## config.mk

```make
export PLATFORM = asap7
export DESIGN_NAME = display_sched
export DESIGN_NICKNAME = d
export VERILOG_FILES = /design/src/rtl/display_sched.sv
export SDC_FILE = /design/constraint.sdc
export NUM_CORES = 1
export LEC_CHECK = 0
export BUFFER_PORTS_ARGS = -buffer_cell BUFx2_ASAP7_75t_R
export CORE_AREA = 1 1 13.1 13.3
export CORNER = BC
export CTS_BUF_LIST = BUFx4_ASAP7_75t_R
export DETAILED_ROUTE_END_ITERATION = 8
export DIE_AREA = 0 0 14.1 14.3
export SKIP_LAST_GASP = 1
export SLEW_MARGIN = 5
export SYNTH_ARGS = -nofsm -noshare
export SYNTH_HDL_FRONTEND = slang
export SYNTH_SLANG_ARGS = --single-unit
export TNS_END_PERCENT = 50
```

## constraint.sdc

```tcl
# times in ps, capacitances in fF
create_clock -name clk -period 250 [get_ports clk]
set_clock_uncertainty 15 [all_clocks]
set_input_delay 62.5 -clock clk [delete_from_list [all_inputs] [get_ports clk]]
set_output_delay 62.5 -clock clk [all_outputs]
set_load 0.5 [all_outputs]
```

## src/rtl/display_sched.sv

```systemverilog
// display_sched: FIFO-buffered dispatcher of nonzero values into four enabled display slots
//   params : W (value width), DEPTH (FIFO depth, power of two, >= 2)
//   clk, rst (sync, active-low)
//   in_valid/in_data/in_ready : input handshake, zero values are dropped and counted
//   slot_en/slot_clr          : per-slot enable and release request
//   slot_load/slot_data       : registered one-hot load strobe and value
//   slot_busy                 : slot holds an unreleased value
//   drop_cnt                  : saturating count of dropped zero values
//   DISP_SCHED_RR_EN          : define for round-robin slot arbitration, else fixed priority
module display_sched #(
  parameter int W = 8,
  parameter int DEPTH = 4
) (
  input  logic         clk,
  input  logic         rst,
  input  logic         in_valid,
  input  logic [W-1:0] in_data,
  output logic         in_ready,
  input  logic [3:0]   slot_en,
  input  logic [3:0]   slot_clr,
  output logic [3:0]   slot_load,
  output logic [W-1:0] slot_data,
  output logic [3:0]   slot_busy,
  output logic [7:0]   drop_cnt
);
  localparam int AW = $clog2(DEPTH);
  logic [W-1:0] mem [DEPTH];
  logic [AW-1:0] rd, wr;
  logic [AW:0] cnt;
  logic accept, push, pop;
  logic [3:0] free, rot, sel;
  logic [1:0] off, pick;
`ifdef DISP_SCHED_RR_EN
  logic [1:0] ptr;
`else
  localparam logic [1:0] ptr = 2'd0;
`endif
  assign in_ready = cnt != (AW+1)'(DEPTH);
  assign accept = in_valid & in_ready;
  assign push = accept & (|in_data);
  assign free = slot_en & ~slot_busy;
  assign pop = (cnt != '0) & (|free);
  // rotate free so the search starts at ptr; pick the first free slot from there
  always_comb begin
    rot = ptr == 2'd0 ? free : ptr == 2'd1 ? {free[0], free[3:1]} :
          ptr == 2'd2 ? {free[1:0], free[3:2]} : {free[2:0], free[3]};
    off = rot[0] ? 2'd0 : rot[1] ? 2'd1 : rot[2] ? 2'd2 : 2'd3;
    pick = ptr + off;
    sel = 4'b0001 << pick;
  end
  always_ff @(posedge clk) begin
    if (!rst) begin
      rd <= '0;
      wr <= '0;
      cnt <= '0;
      slot_load <= '0;
      slot_data <= '0;
      slot_busy <= '0;
      drop_cnt <= '0;
`ifdef DISP_SCHED_RR_EN
      ptr <= '0;
`endif
    end else begin
      if (push) begin
        mem[wr] <= in_data;
        wr <= wr + 1'b1;
      end
      if (pop) begin
        rd <= rd + 1'b1;
        slot_data <= mem[rd];
`ifdef DISP_SCHED_RR_EN
        ptr <= pick + 2'd1;
`endif
      end
      cnt <= cnt + (AW+1)'(push) - (AW+1)'(pop);
      slot_load <= pop ? sel : 4'b0000;
      // a load in the same edge overrides the release of that slot
      slot_busy <= (slot_busy & ~slot_clr) | (pop ? sel : 4'b0000);
      if (accept && in_data == '0 && drop_cnt != 8'hFF) drop_cnt <= drop_cnt + 8'd1;
    end
  end
endmodule

```

## After elaboration in Yosys (flattened, before gate mapping)

Memory sizes are Yosys's and may differ from the RTL's. A register that Yosys moved wholly into a read port is not among the register bits.
Cells that the tools add are included.

| word-level totals | value |
|---|---|
| logic and storage cells | 37 |
| memory bits (writable) | 32 |
| flip-flop bits (word level) | 23 |
| memories kept | 1 |
| output and inout bits | 25 |

| cells by class | value |
|---|---|
| bitwise gates (word level) | 8 |
| shift operators | 1 |
| multiplexer cells | 7 |
| $add $sub $neg | 5 |
| equal/unequal tests | 2 |
| reductions and logical operators | 7 |

Memory list:

| name | depth | width | read ports | clocked after memory_dff | wr ports | RTL line | text |
|---|---|---|---|---|---|---|---|
| mem | 4 | 8 | 1 | 1 | 1 | 27 | `logic [W-1:0] mem [DEPTH];` |

Operator list:

| cell | number |
|---|---|
| $add A8 B1 Y8 const B | 1 |
| $and A4 B4 Y4 | 2 |
| $logic_not A8 Y1 | 1 |
| $ne A8 B8 Y1 const B | 1 |
| $not A4 Y4 | 2 |
| $reduce_or A8 Y1 | 1 |
| $add A2 B1 Y2 const B | 2 |
| $mux W1 | 4 |
| $mux W2 | 2 |
| $mux W4 | 1 |
| $or A4 B4 Y4 | 1 |
| $reduce_or A4 Y1 | 1 |
| $shl A1 B2 Y4 const A | 1 |
| $add A3 B1 Y3 | 1 |
| $and A1 B1 Y1 | 3 |
| $ne A3 B3 Y1 const B | 1 |
| $reduce_bool A3 Y1 | 1 |
| $sub A3 B1 Y3 | 1 |
| $logic_and A1 B1 Y1 | 2 |
| $logic_not A1 Y1 | 1 |

## Longest topological paths before layout

Gate-level depths: netlist of the first run.

| logic depth | value |
|---|---|
| depth in word-level cells | 8 |
| mapped depth | 8 |
| depth with buffers taken out | 8 |

## Least setup slack after synthesis of the first run

OpenSTA, ideal clock, no wires.

| timing | value |
|---|---|
| kind | input -> register |
| start | input port in_data[1] |
| end | register cnt[2] |
| cell stages on the path | 8 |
| required time | 220.0 ps |
| data arrival time | 248.2 ps |
| slack | -28.2 ps |
| path through | OR4x1 OA221x2 XOR2x2 NOR2x1 FAx1 XNOR2x2 XNOR2x2 AND2x2 |

| between the ends | value |
|---|---|
| cells in the longest elaborated chain, start to end | 4 |

RTL lines:

| what | RTL line | text |
|---|---|---|
| start: declaration | 17 | `input logic [W-1:0] in_data,` |
| $reduce_or A8 Y1 | 40 | `assign push = accept & (\|in_data);` |
| $and A1 B1 Y1 | 40 |  |
| $add A3 B1 Y3 | 75 | `cnt <= cnt + (AW+1)'(push) - (AW+1)'(pop);` |
| $sub A3 B1 Y3 | 75 |  |
| end signal: assignment | 75 |  |
| end: declaration | 29 | `logic [AW:0] cnt;` |

No other way between the ends.
A chain may end at the register's enable or synchronous reset.

## Worst setup path after layout of the first run

| timing | value |
|---|---|
| start | input port in_data[5] |
| end | register cnt[2] |

The elaborated chain is that of the path after synthesis.

==> results.cfg, run 1 <==
[outcome]
status = complete, no violations

[detailed_routing]
wl_per_cell_um = 1.58
wirelength_um = 756
dr.pass1.iters = 2
vias = 2810
routed_via_density = 5.89
drcViolationCount = 0
ant_nets = 0
drt_iter0_markers = 34

[clock_tree]
cts_setup_buffers = 0
cts_buffer_depth = 2
cts_buffers = 9
cts_num_sinks = 63
clock_latency_ps = 46
cts_root_buf = BUFx4
cts_repair_resize_count = 0
clk_pin_slew_ps = 16
cts_tree = done
htreeDepth = 3
cts_hold_buf = 0

[worst_setup_path]
max_stage_delay_ps = 33
r2r_start = cnt[0]
critPathLaunchType = primary input
cp_max_fo = 5
cp_top_family = XOR/XNOR gates
critical_path.slowest_cell = OR4x1
path_cells = BUFx2 -> OR4x1 -> OA221x2 -> XOR2x2 -> NOR2x1 -> FAx1 -> XNOR2x2 -> XNOR2x2 -> AND2x2
crit_required_ps = 272
crit_type = primary input to register
worstSetupStartpoint = in_data[5]
cp-end-kind = register
cp_common_cell = XNOR2x2
cp.buffers_inverters = 1
worstPathArrival_ps = 257

[hold_path]
min_path_type = primary input to register
holdCritStartpoint = slot_en[0]

[synth]
synth.avg_cell_area_sq_um = 0.132
syn_area_sq_um = 42.6
synth.distinct_cells = 31
yosys_warnings = 1
synth_top_area_share_pct = 43.1
synth_top_cell_by_area = DFFHQNx1
synth_comb_area_leader = simple AND/OR/NAND/NOR gates
synth.net_count = 343
synth_fa_ha_area_share_pct = 0.479
synth.area.top_cells = DFFHQNx1, NOR2x1, AO21x2
synth-xor-area-share_pct = 3.39
syn_inst = 323
synthSimpleGateAreaFrac_pct = 23.6
ys_seq_area_share_pct = 43.1
synth_compound_area_share_pct = 18.9
synth.ff_latch_count = 63

[global_routing]
grt-ovfl-total = 0
track_usage_pct = 4.84
grt_max_degree = 36
grt_pass1_vias = 2660
grt_pass1_wl_um = 1230

[sta]
grt_setup_unrepaired = false
final_hold_viol_count = 0
fin_hold_ws_ps = 15.7
worst_slew_pin_slew_ps = 88.9
fin_tns_setup_ps = 0
maxSlewHeadroom_pct = 72.2
slew_viol_final = 0
setup_viol = 0
post-route-min-period_ps = 235
post-route-period-util_pct = 94.1
fmaxAchievable_ghz = 4.25

[placed_design]
io_buffers = 43
place_congestion = 0.523
place_hpwl_um = 546

[floorplan]
die_h_um = 14.3
core_sq_um = 146
io_pins = 44
dieWidth_um = 14.1
start_util_pct = 29.1
rows = 45
die_area_sq_um = 202

[finish]
syn_to_final_growth_pct = 16.1
diodes = 0
final_util_pct = 33.8
final_nets = 403
drive_above_1_share_pct = 41.9

[power]
peakVddDrop_mv = 5.14
p_leak_nw = 30.1
power_density_nw_per_um2 = 34700

[job]
drv_cap = 0
## final timing paths
| check | cells past startpoint | endpoint | slack (ps) |
|---|---|---|---|
| worst min-delay path | 2 | slot_load[0] | 16 |
| worst min register to register | 1 | drop_cnt[7] | 24 |
| worst max-delay path | 9 | cnt[2] | 15 |
| worst max register to register | 8 | cnt[2] | 17 |
## logic make-up (layout without fill, tap and decap cells)
family	Yosys count	after routing
adders and majority gates	1	1
and+or+nand+nor	110	110
xor gates and xnor gates	9	9
AOI/OAI and AO/OA	73	73
buffers and inverters	67	131
DFF	63	63
## power by group
| part | switching [mW] | internal (mW) | total, mW |
|---|---|---|---|
| combinational | 0.294 | 0.432 | 0.726 |
| clock | 0.140 | 0.103 | 0.243 |
| sequential | 0.109 | 0.640 | 0.749 |
## cell usage in the layout, fill, tap and decap left out, types with 7 or more instances in the layout
cell	instances
BUFx2	43
AO21x2	32
INVx1	49
AND3x1	10
BUFx3	24
DFFHQNx1	63
BUFx4	10
OA211x2	19
NAND2x1	24
OR3x1	8
AO21x1	7
NOR2x1	41
AND2x2	8
## sequential cells by signal, summed over array words and instances (netlist names)
register   flops
cnt            3
rd             2
mem           32
slot_data      8
wr             2
drop_cnt       8
slot_busy      4
slot_load      4
## cells in the mapped netlist
| cell type | instances |
|---|---|
| DFFHQNx1 | 63 |
| OA211x2 | 19 |
| OR4x1 | 5 |
| AND5x1 | 2 |
| AO21x1 | 7 |
| NOR2x1 | 41 |
| FAx1 | 1 |
| XOR2x2 | 3 |
| OA21x2 | 4 |
| OR2x2 | 2 |
| AOI21x1 | 2 |
| INVx1 | 49 |
| AND2x2 | 8 |
| NAND2x1 | 24 |
| OR3x1 | 8 |
| XNOR2x2 | 6 |
| AO22x1 | 2 |
| AND3x1 | 10 |
| BUFx12f | 4 |
| OAI21x1 | 3 |
| OA221x2 | 1 |
| AO32x1 | 1 |
| NAND3x1 | 1 |
| BUFx6f | 4 |
| OR5x1 | 1 |
| AND4x2 | 4 |
| AO21x2 | 32 |
| AND4x1 | 3 |
| OR2x4 | 1 |
| AOI211x1 | 2 |
| BUFx2 | 10 |
## final cells by class
class,instances,area [sq um]
fill,708,96.8
multi-input combinational,193,19.7
sequential,63,18.4
timing repair buffer,67,5.23
tap,90,2.62
inverter,49,2.14
clock buffer,10,1.02
clock inverter,5,0.335
## worst register-to-register path, stage by stage, from the launching register on
cell and delay [ps]:
DFFHQNx1 48, NAND2x1 15, OA221x2 34, XOR2x2 27, NOR2x1 10, FAx1 18
XNOR2x2 28, XNOR2x2 20, AND2x2 14
## metal layers
metal / up-vias / part of all wire [%] / routed length [um] / GRT usage, %
M4: 37 / 6.2 / 47 / 1.90
M5: 0 / 4.9 / 37 / 2.39
M2: 1488 / 42 / 321 / 10.7
M3: 111 / 46 / 351 / 8.79
M1: 1174 / - / - / -
M6: 0 / 0 / 0 / 0
M7: - / 0 / 0 / 0
## through the flow
| step | instances | instance area (sq um) | power [mW] | setup WS, ps |
|---|---|---|---|---|
| floorplan | 323 | 42.6 | 1.38 | -28.1 |
| global placement | 462 | 48.1 | 1.49 | -36.7 |
| detailed placement | 462 | 48.1 | 1.49 | -37.7 |
| CTS | 477 | 49.5 | 1.73 | 15.3 |
| global route | 477 | 49.5 | 1.78 | 9.23 |
| finish | 477 | 49.5 | 1.72 | 14.7 |
Power figures use the tool's default switching activity.
==> run 2: changes to the inputs <==
--- a/config.mk
+++ b/config.mk
@@ -6,11 +6,13 @@
 export NUM_CORES = 1
 export LEC_CHECK = 0
 export BUFFER_PORTS_ARGS = -buffer_cell BUFx2_ASAP7_75t_R
-export CORE_AREA = 1 1 13.1 13.3
+export CORE_AREA = 1 1 9.3 9.5
 export CORNER = BC
 export CTS_BUF_LIST = BUFx4_ASAP7_75t_R
 export DETAILED_ROUTE_END_ITERATION = 8
-export DIE_AREA = 0 0 14.1 14.3
+export DIE_AREA = 0 0 10.3 10.5
+export PLACE_DENSITY = 0.87
+export RECOVER_POWER = 50
 export SKIP_LAST_GASP = 1
 export SLEW_MARGIN = 5
 export SYNTH_ARGS = -nofsm -noshare
==> constraint.sdc (replaced) <==
# times in ps, capacitances in fF
create_clock -name clk -period 300 [get_ports clk]
set_clock_uncertainty 15 [all_clocks]
set_input_delay 75 -clock clk [delete_from_list [all_inputs] [get_ports clk]]
set_output_delay 75 -clock clk [all_outputs]
set_load 0.5 [all_outputs]
==> results.cfg, run 2 (same netlist as run 1, synthesis figures left out) <==
[outcome]
status = complete, no violations

[global_routing]
grt_max_degree = 36
grt_pass1_vias = 2659
track_usage_pct = 8.07
grt-ovfl-total = 0
grt_pass1_wl_um = 1140

[worst_setup_path]
crit_end = cnt[2]
r2r_slack_ps = 51
crit_required_ps = 322
critPathLaunchType = primary input
crit_type = primary input to register
reg2reg_depth = 8
worstSetupStartpoint = in_data[1]
r2r_start = cnt[1]
cp-end-kind = register
worstPathArrival_ps = 272
r2r_end = cnt[2]
cp_max_fo = 3

[sta]
maxSlewHeadroom_pct = 73.7
worst_slew_pin_slew_ps = 84.1
post-route-min-period_ps = 250
grt_setup_unrepaired = false
fmaxAchievable_ghz = 4.00
fin_tns_setup_ps = 0
setup_viol = 0
post-route-period-util_pct = 83.3
slew_viol_final = 0
final_hold_viol_count = 0

[detailed_routing]
route.m3.wl_um = 319
drt-m2-wl_um = 266
drcViolationCount = 0
routed_via_density = 6.39
vias = 2797
wl_per_cell_um = 1.53
wirelength_um = 668
m4_length_um = 48
drt_iter0_markers = 50
ant_nets = 0
dr.pass1.iters = 3

[power]
swShare_pct = 30.9
power_density_nw_per_um2 = 29600
p_leak_nw = 28.9
pwr-share-seq_pct = 45.0
pwr-share-clk_pct = 14.3
pwr-share-comb_pct = 40.7
peakVddDrop_mv = 6.34
internal_power_uw = 976
p_sw_uw = 437

[floorplan]
core_sq_um = 69.2
start_util_pct = 61.6
die_area_sq_um = 108
die_h_um = 10.5
rows = 31
dieWidth_um = 10.3
io_pins = 44

[placed_design]
place_hpwl_um = 483
place_congestion = 0.529
io_buffers = 43

[finish]
syn_to_final_growth_pct = 12.0
diodes = 0
layout_common_cells = DFFHQNx1, INVx1, BUFx2, NOR2x1, AO21x2
final_util_pct = 69.0
largestRegisters = mem x32, drop_cnt x8, slot_data x8
top_register = mem
nFillCells = 379
drive_above_1_share_pct = 40.2
layout_commonest_cell = DFFHQNx1
largest_reg_flops = 32
final_nets = 393

[clock_tree]
cts_num_sinks = 63
cts_repair_resize_count = 0
cts_root_buf = BUFx4
clk_pin_slew_ps = 15
cts_tree = done
cts_buffers = 9
cts_setup_buffers = 0
clock_latency_ps = 45
cts_hold_buf = 0
htreeDepth = 3
cts_buffer_depth = 2

[hold_path]
min_path_cells = 1
min_path_type = register to register

[job]
drv_cap = 0
-- run 2: cell types whose count changed in the layout (fill, tap and decap cells not counted) --
| cell | delta |
|---|---|
| BUFx2 | +4 |
| BUFx3 | -14 |
| BUFx4 | +2 |
| INVx2 | -2 |
| INVx4 | -1 |
-- run 2: critical path, stage by stage --
cell     delay [ps]
BUFx2            12
OR4x1            33
OA221x2          29
XOR2x2           27
NOR2x1           10
FAx1             21
XNOR2x2          29
XNOR2x2          20
AND2x2           14
-- run 2: final cells by class --
class                           count  area (sq um)  share of cell area, %
Multi-Input combinational cell    193          19.7                   41.4
Sequential cell                    63          18.4                   38.5
Timing Repair Buffer               57          4.30                   9.01
Inverter                           49          2.14                   4.49
Tap cell                           62          1.81                   3.79
Clock buffer                       12          1.22                   2.57
Clock inverter                      2         0.131                  0.275
-- run 2: worst min path at each step --
stage	startpoint	endpoint	slack [ps]
final	drop_cnt[7]	drop_cnt[7]	26
after global routing	slot_en[2]	slot_load[2]	26
after CTS	drop_cnt[7]	drop_cnt[7]	26
after detailed placement	drop_cnt[7]	drop_cnt[7]	25
after global placement	drop_cnt[7]	drop_cnt[7]	24
after floorplan	drop_cnt[7]	drop_cnt[7]	22
-- run 2: power groups by stage --
| stage | Combinational (mW) | Clock, mW | Sequential (mW) |
|---|---|---|---|
| after floorplan | 0.515 | 0 | 0.634 |
| after global placement | 0.570 | 0 | 0.646 |
| after detailed placement | 0.577 | 0 | 0.647 |
| after CTS | 0.580 | 0.204 | 0.636 |
| after global routing | 0.602 | 0.215 | 0.643 |
| final | 0.574 | 0.202 | 0.636 |
-- run 2: layer usage --
layer  share of wire, %  GRT usage [%]
M2                   40           17.8
M3                   48           15.4
M4                  7.2           2.17
M5                  4.9           4.37
M6                    0              0
M7                    0              0
-- run 2: stage by stage --
step / power [mW] / std cells / area, sq um / setup slack, ps / hold WS (ps)
global placement: 1.22 / 424 / 46.4 / 1.94 / 23.7
global route: 1.46 / 438 / 47.7 / 46.5 / 26.2
detailed placement: 1.22 / 424 / 46.4 / -2.19 / 24.9
CTS: 1.42 / 438 / 47.8 / 50.3 / 25.7
finish: 1.41 / 438 / 47.7 / 50.2 / 26.0
floorplan: 1.15 / 323 / 42.6 / 9.31 / 22.3
==> run 3: changes to the inputs <==
--- a/config.mk
+++ b/config.mk
@@ -6,12 +6,12 @@
 export NUM_CORES = 1
 export LEC_CHECK = 0
 export BUFFER_PORTS_ARGS = -buffer_cell BUFx2_ASAP7_75t_R
-export CORE_AREA = 1 1 9.3 9.5
+export CORE_AREA = 1 1 10 10.2
 export CORNER = BC
 export CTS_BUF_LIST = BUFx4_ASAP7_75t_R
 export DETAILED_ROUTE_END_ITERATION = 8
-export DIE_AREA = 0 0 10.3 10.5
-export PLACE_DENSITY = 0.87
+export DIE_AREA = 0 0 11 11.2
+export PLACE_DENSITY = 0.79
 export RECOVER_POWER = 50
 export SKIP_LAST_GASP = 1
 export SLEW_MARGIN = 5
==> constraint.sdc (replaced) <==
# times in ps, capacitances in fF
create_clock -name clk -period 210 [get_ports clk]
set_clock_uncertainty 15 [all_clocks]
set_input_delay 52.5 -clock clk [delete_from_list [all_inputs] [get_ports clk]]
set_output_delay 52.5 -clock clk [all_outputs]
set_load 0.5 [all_outputs]
==> results.cfg, run 3 (same netlist as run 1, synthesis figures left out) <==
[worst_setup_path]
reg2reg_depth = 8
r2r_end = cnt[2]
r2r_slack_ps = -22
crit_type = register to register
critPathLaunchType = register
cp_max_fo = 3
worstPathArrival_ps = 258
r2r_start = cnt[1]
crit_required_ps = 235
cp-end-kind = register

[detailed_routing]
drt_iter0_markers = 71
wl_per_cell_um = 1.49
wirelength_um = 691
drcViolationCount = 0
vias = 2791
dr.pass1.iters = 3
routed_via_density = 6.03
ant_nets = 0

[finish]
layout_common_cells = DFFHQNx1, INVx1, BUFx2, NOR2x1, AO21x2
layout_commonest_cell = DFFHQNx1
final_nets = 413
largestRegisters = mem x32, drop_cnt x8, slot_data x8
syn_to_final_growth_pct = 17.5
drive_above_1_share_pct = 43.6
largest_reg_flops = 32
top_register = mem
final_cells = 463
stdcell_area_sq_um = 50.1
diodes = 0
nFillCells = 441

[global_routing]
grt-ovfl-total = 0
track_usage_pct = 7.25
grt_max_degree = 36
grt_pass1_vias = 2719
grt_pass1_wl_um = 1160

[floorplan]
die_h_um = 11.2
dieWidth_um = 11
io_pins = 44
die_area_sq_um = 123
start_util_pct = 53.4
core_sq_um = 79.9
rows = 33

[clock_tree]
cts_hold_buf = 0
cts_tree = done
cts_buffer_depth = 2
clk_pin_slew_ps = 17
htreeDepth = 3
cts_num_sinks = 63
clock_latency_ps = 46
cts_buffers = 9
cts_root_buf = BUFx4

[sta]
timing.final.ws_setup_ps = -22.5
slew_viol_final = 0
setup_viol = 2
maxSlewHeadroom_pct = 86.1
post-route-period-util_pct = 111
final_hold_viol_count = 0
post-route-min-period_ps = 232
grt_setup_unrepaired = true
worst_slew_pin_slew_ps = 44.4
fmaxAchievable_ghz = 4.30

[hold_path]
min_path_type = primary input to register
holdCritStartpoint = slot_en[2]
min_path_cells = 2
min_to = slot_load[2]

[placed_design]
io_buffers = 43
place_hpwl_um = 506
placed_area_sq_um = 48.1
dp_cells = 443
place_congestion = 0.551

[outcome]
status = finished with violations
violations = setup timing

[power]
p_leak_nw = 31.6
power_density_nw_per_um2 = 41500
peakVddDrop_mv = 9.72

[job]
drv_cap = 0
[run 3: report_power, final]
part           switching, mW  total [mW]  internal [mW]
Sequential             0.133       0.895          0.762
Clock                  0.163       0.296          0.133
Combinational          0.351       0.885          0.534
[run 3: worst max-delay path by stage]
stage	start	endpoint	slack [ps]	depth (start not counted)
after detailed placement	in_data[5]	cnt[2]	-68	9
after CTS	cnt[0]	cnt[2]	-23	8
after global placement	in_data[5]	cnt[2]	-65	9
after floorplan	in_data[5]	cnt[2]	-58	8
after global routing	cnt[1]	cnt[2]	-28	8
final	cnt[1]	cnt[2]	-22	8
[run 3: critical path, cell delays in order, from the launching register on]
cell,delay [ps]
DFFHQNx1,48
NAND2x1,13
OA221x2,32
XOR2x2,27
NOR2x1,11
FAx1,18
XNOR2x2,28
XNOR2x2,20
AND2x2,14
[run 3: layout make-up]
class                           count  area (sq um)  area share (%)
Tap cell                           66          1.92            3.84
Multi-Input combinational cell    193          19.8            39.5
Sequential cell                    63          18.4            36.7
Clock inverter                      4         0.277           0.553
Clock buffer                       11          1.12            2.24
Timing Repair Buffer               77          6.44            12.9
Inverter                           49          2.14            4.28
[run 3: what timing repair did]
| action | CTS | global route |
|---|---|---|
| pin swaps | 2 | 1 |
| resized for setup | 1 | 0 |
| setup buffers | 2 | 3 |
| setup endpoints to repair | 11 | 18 |
[run 3: per-stage QoR]
step	util, %	total power [mW]	hold WS [ps]	setup TNS, ps	setup slack (ps)
2_1_floorplan	-	1.64	22.3	-120	-57.7
3_3_place_gp	60.2	1.78	23.5	-1169	-65.1
3_5_place_dp	60.2	1.79	24.1	-1207	-67.7
4_1_cts	62.3	2.09	3.65	-33.3	-22.8
5_1_grt	62.7	2.15	2.86	-41.8	-27.8
6_report	62.7	2.08	4.14	-31.6	-22.5
[run 3: routing by layer]
layer  vias up  share of wire, %  wire length (um)  global-route usage, %
M1        1194                 -                 -                      -
M2        1447                40               279                   15.8
M3         113                47               324                   13.8
M4          37               7.5                52                   2.18
M5           0               4.9                34                   3.78
M6           0                 0                 0                      0
M7           -                 0                 0                      0
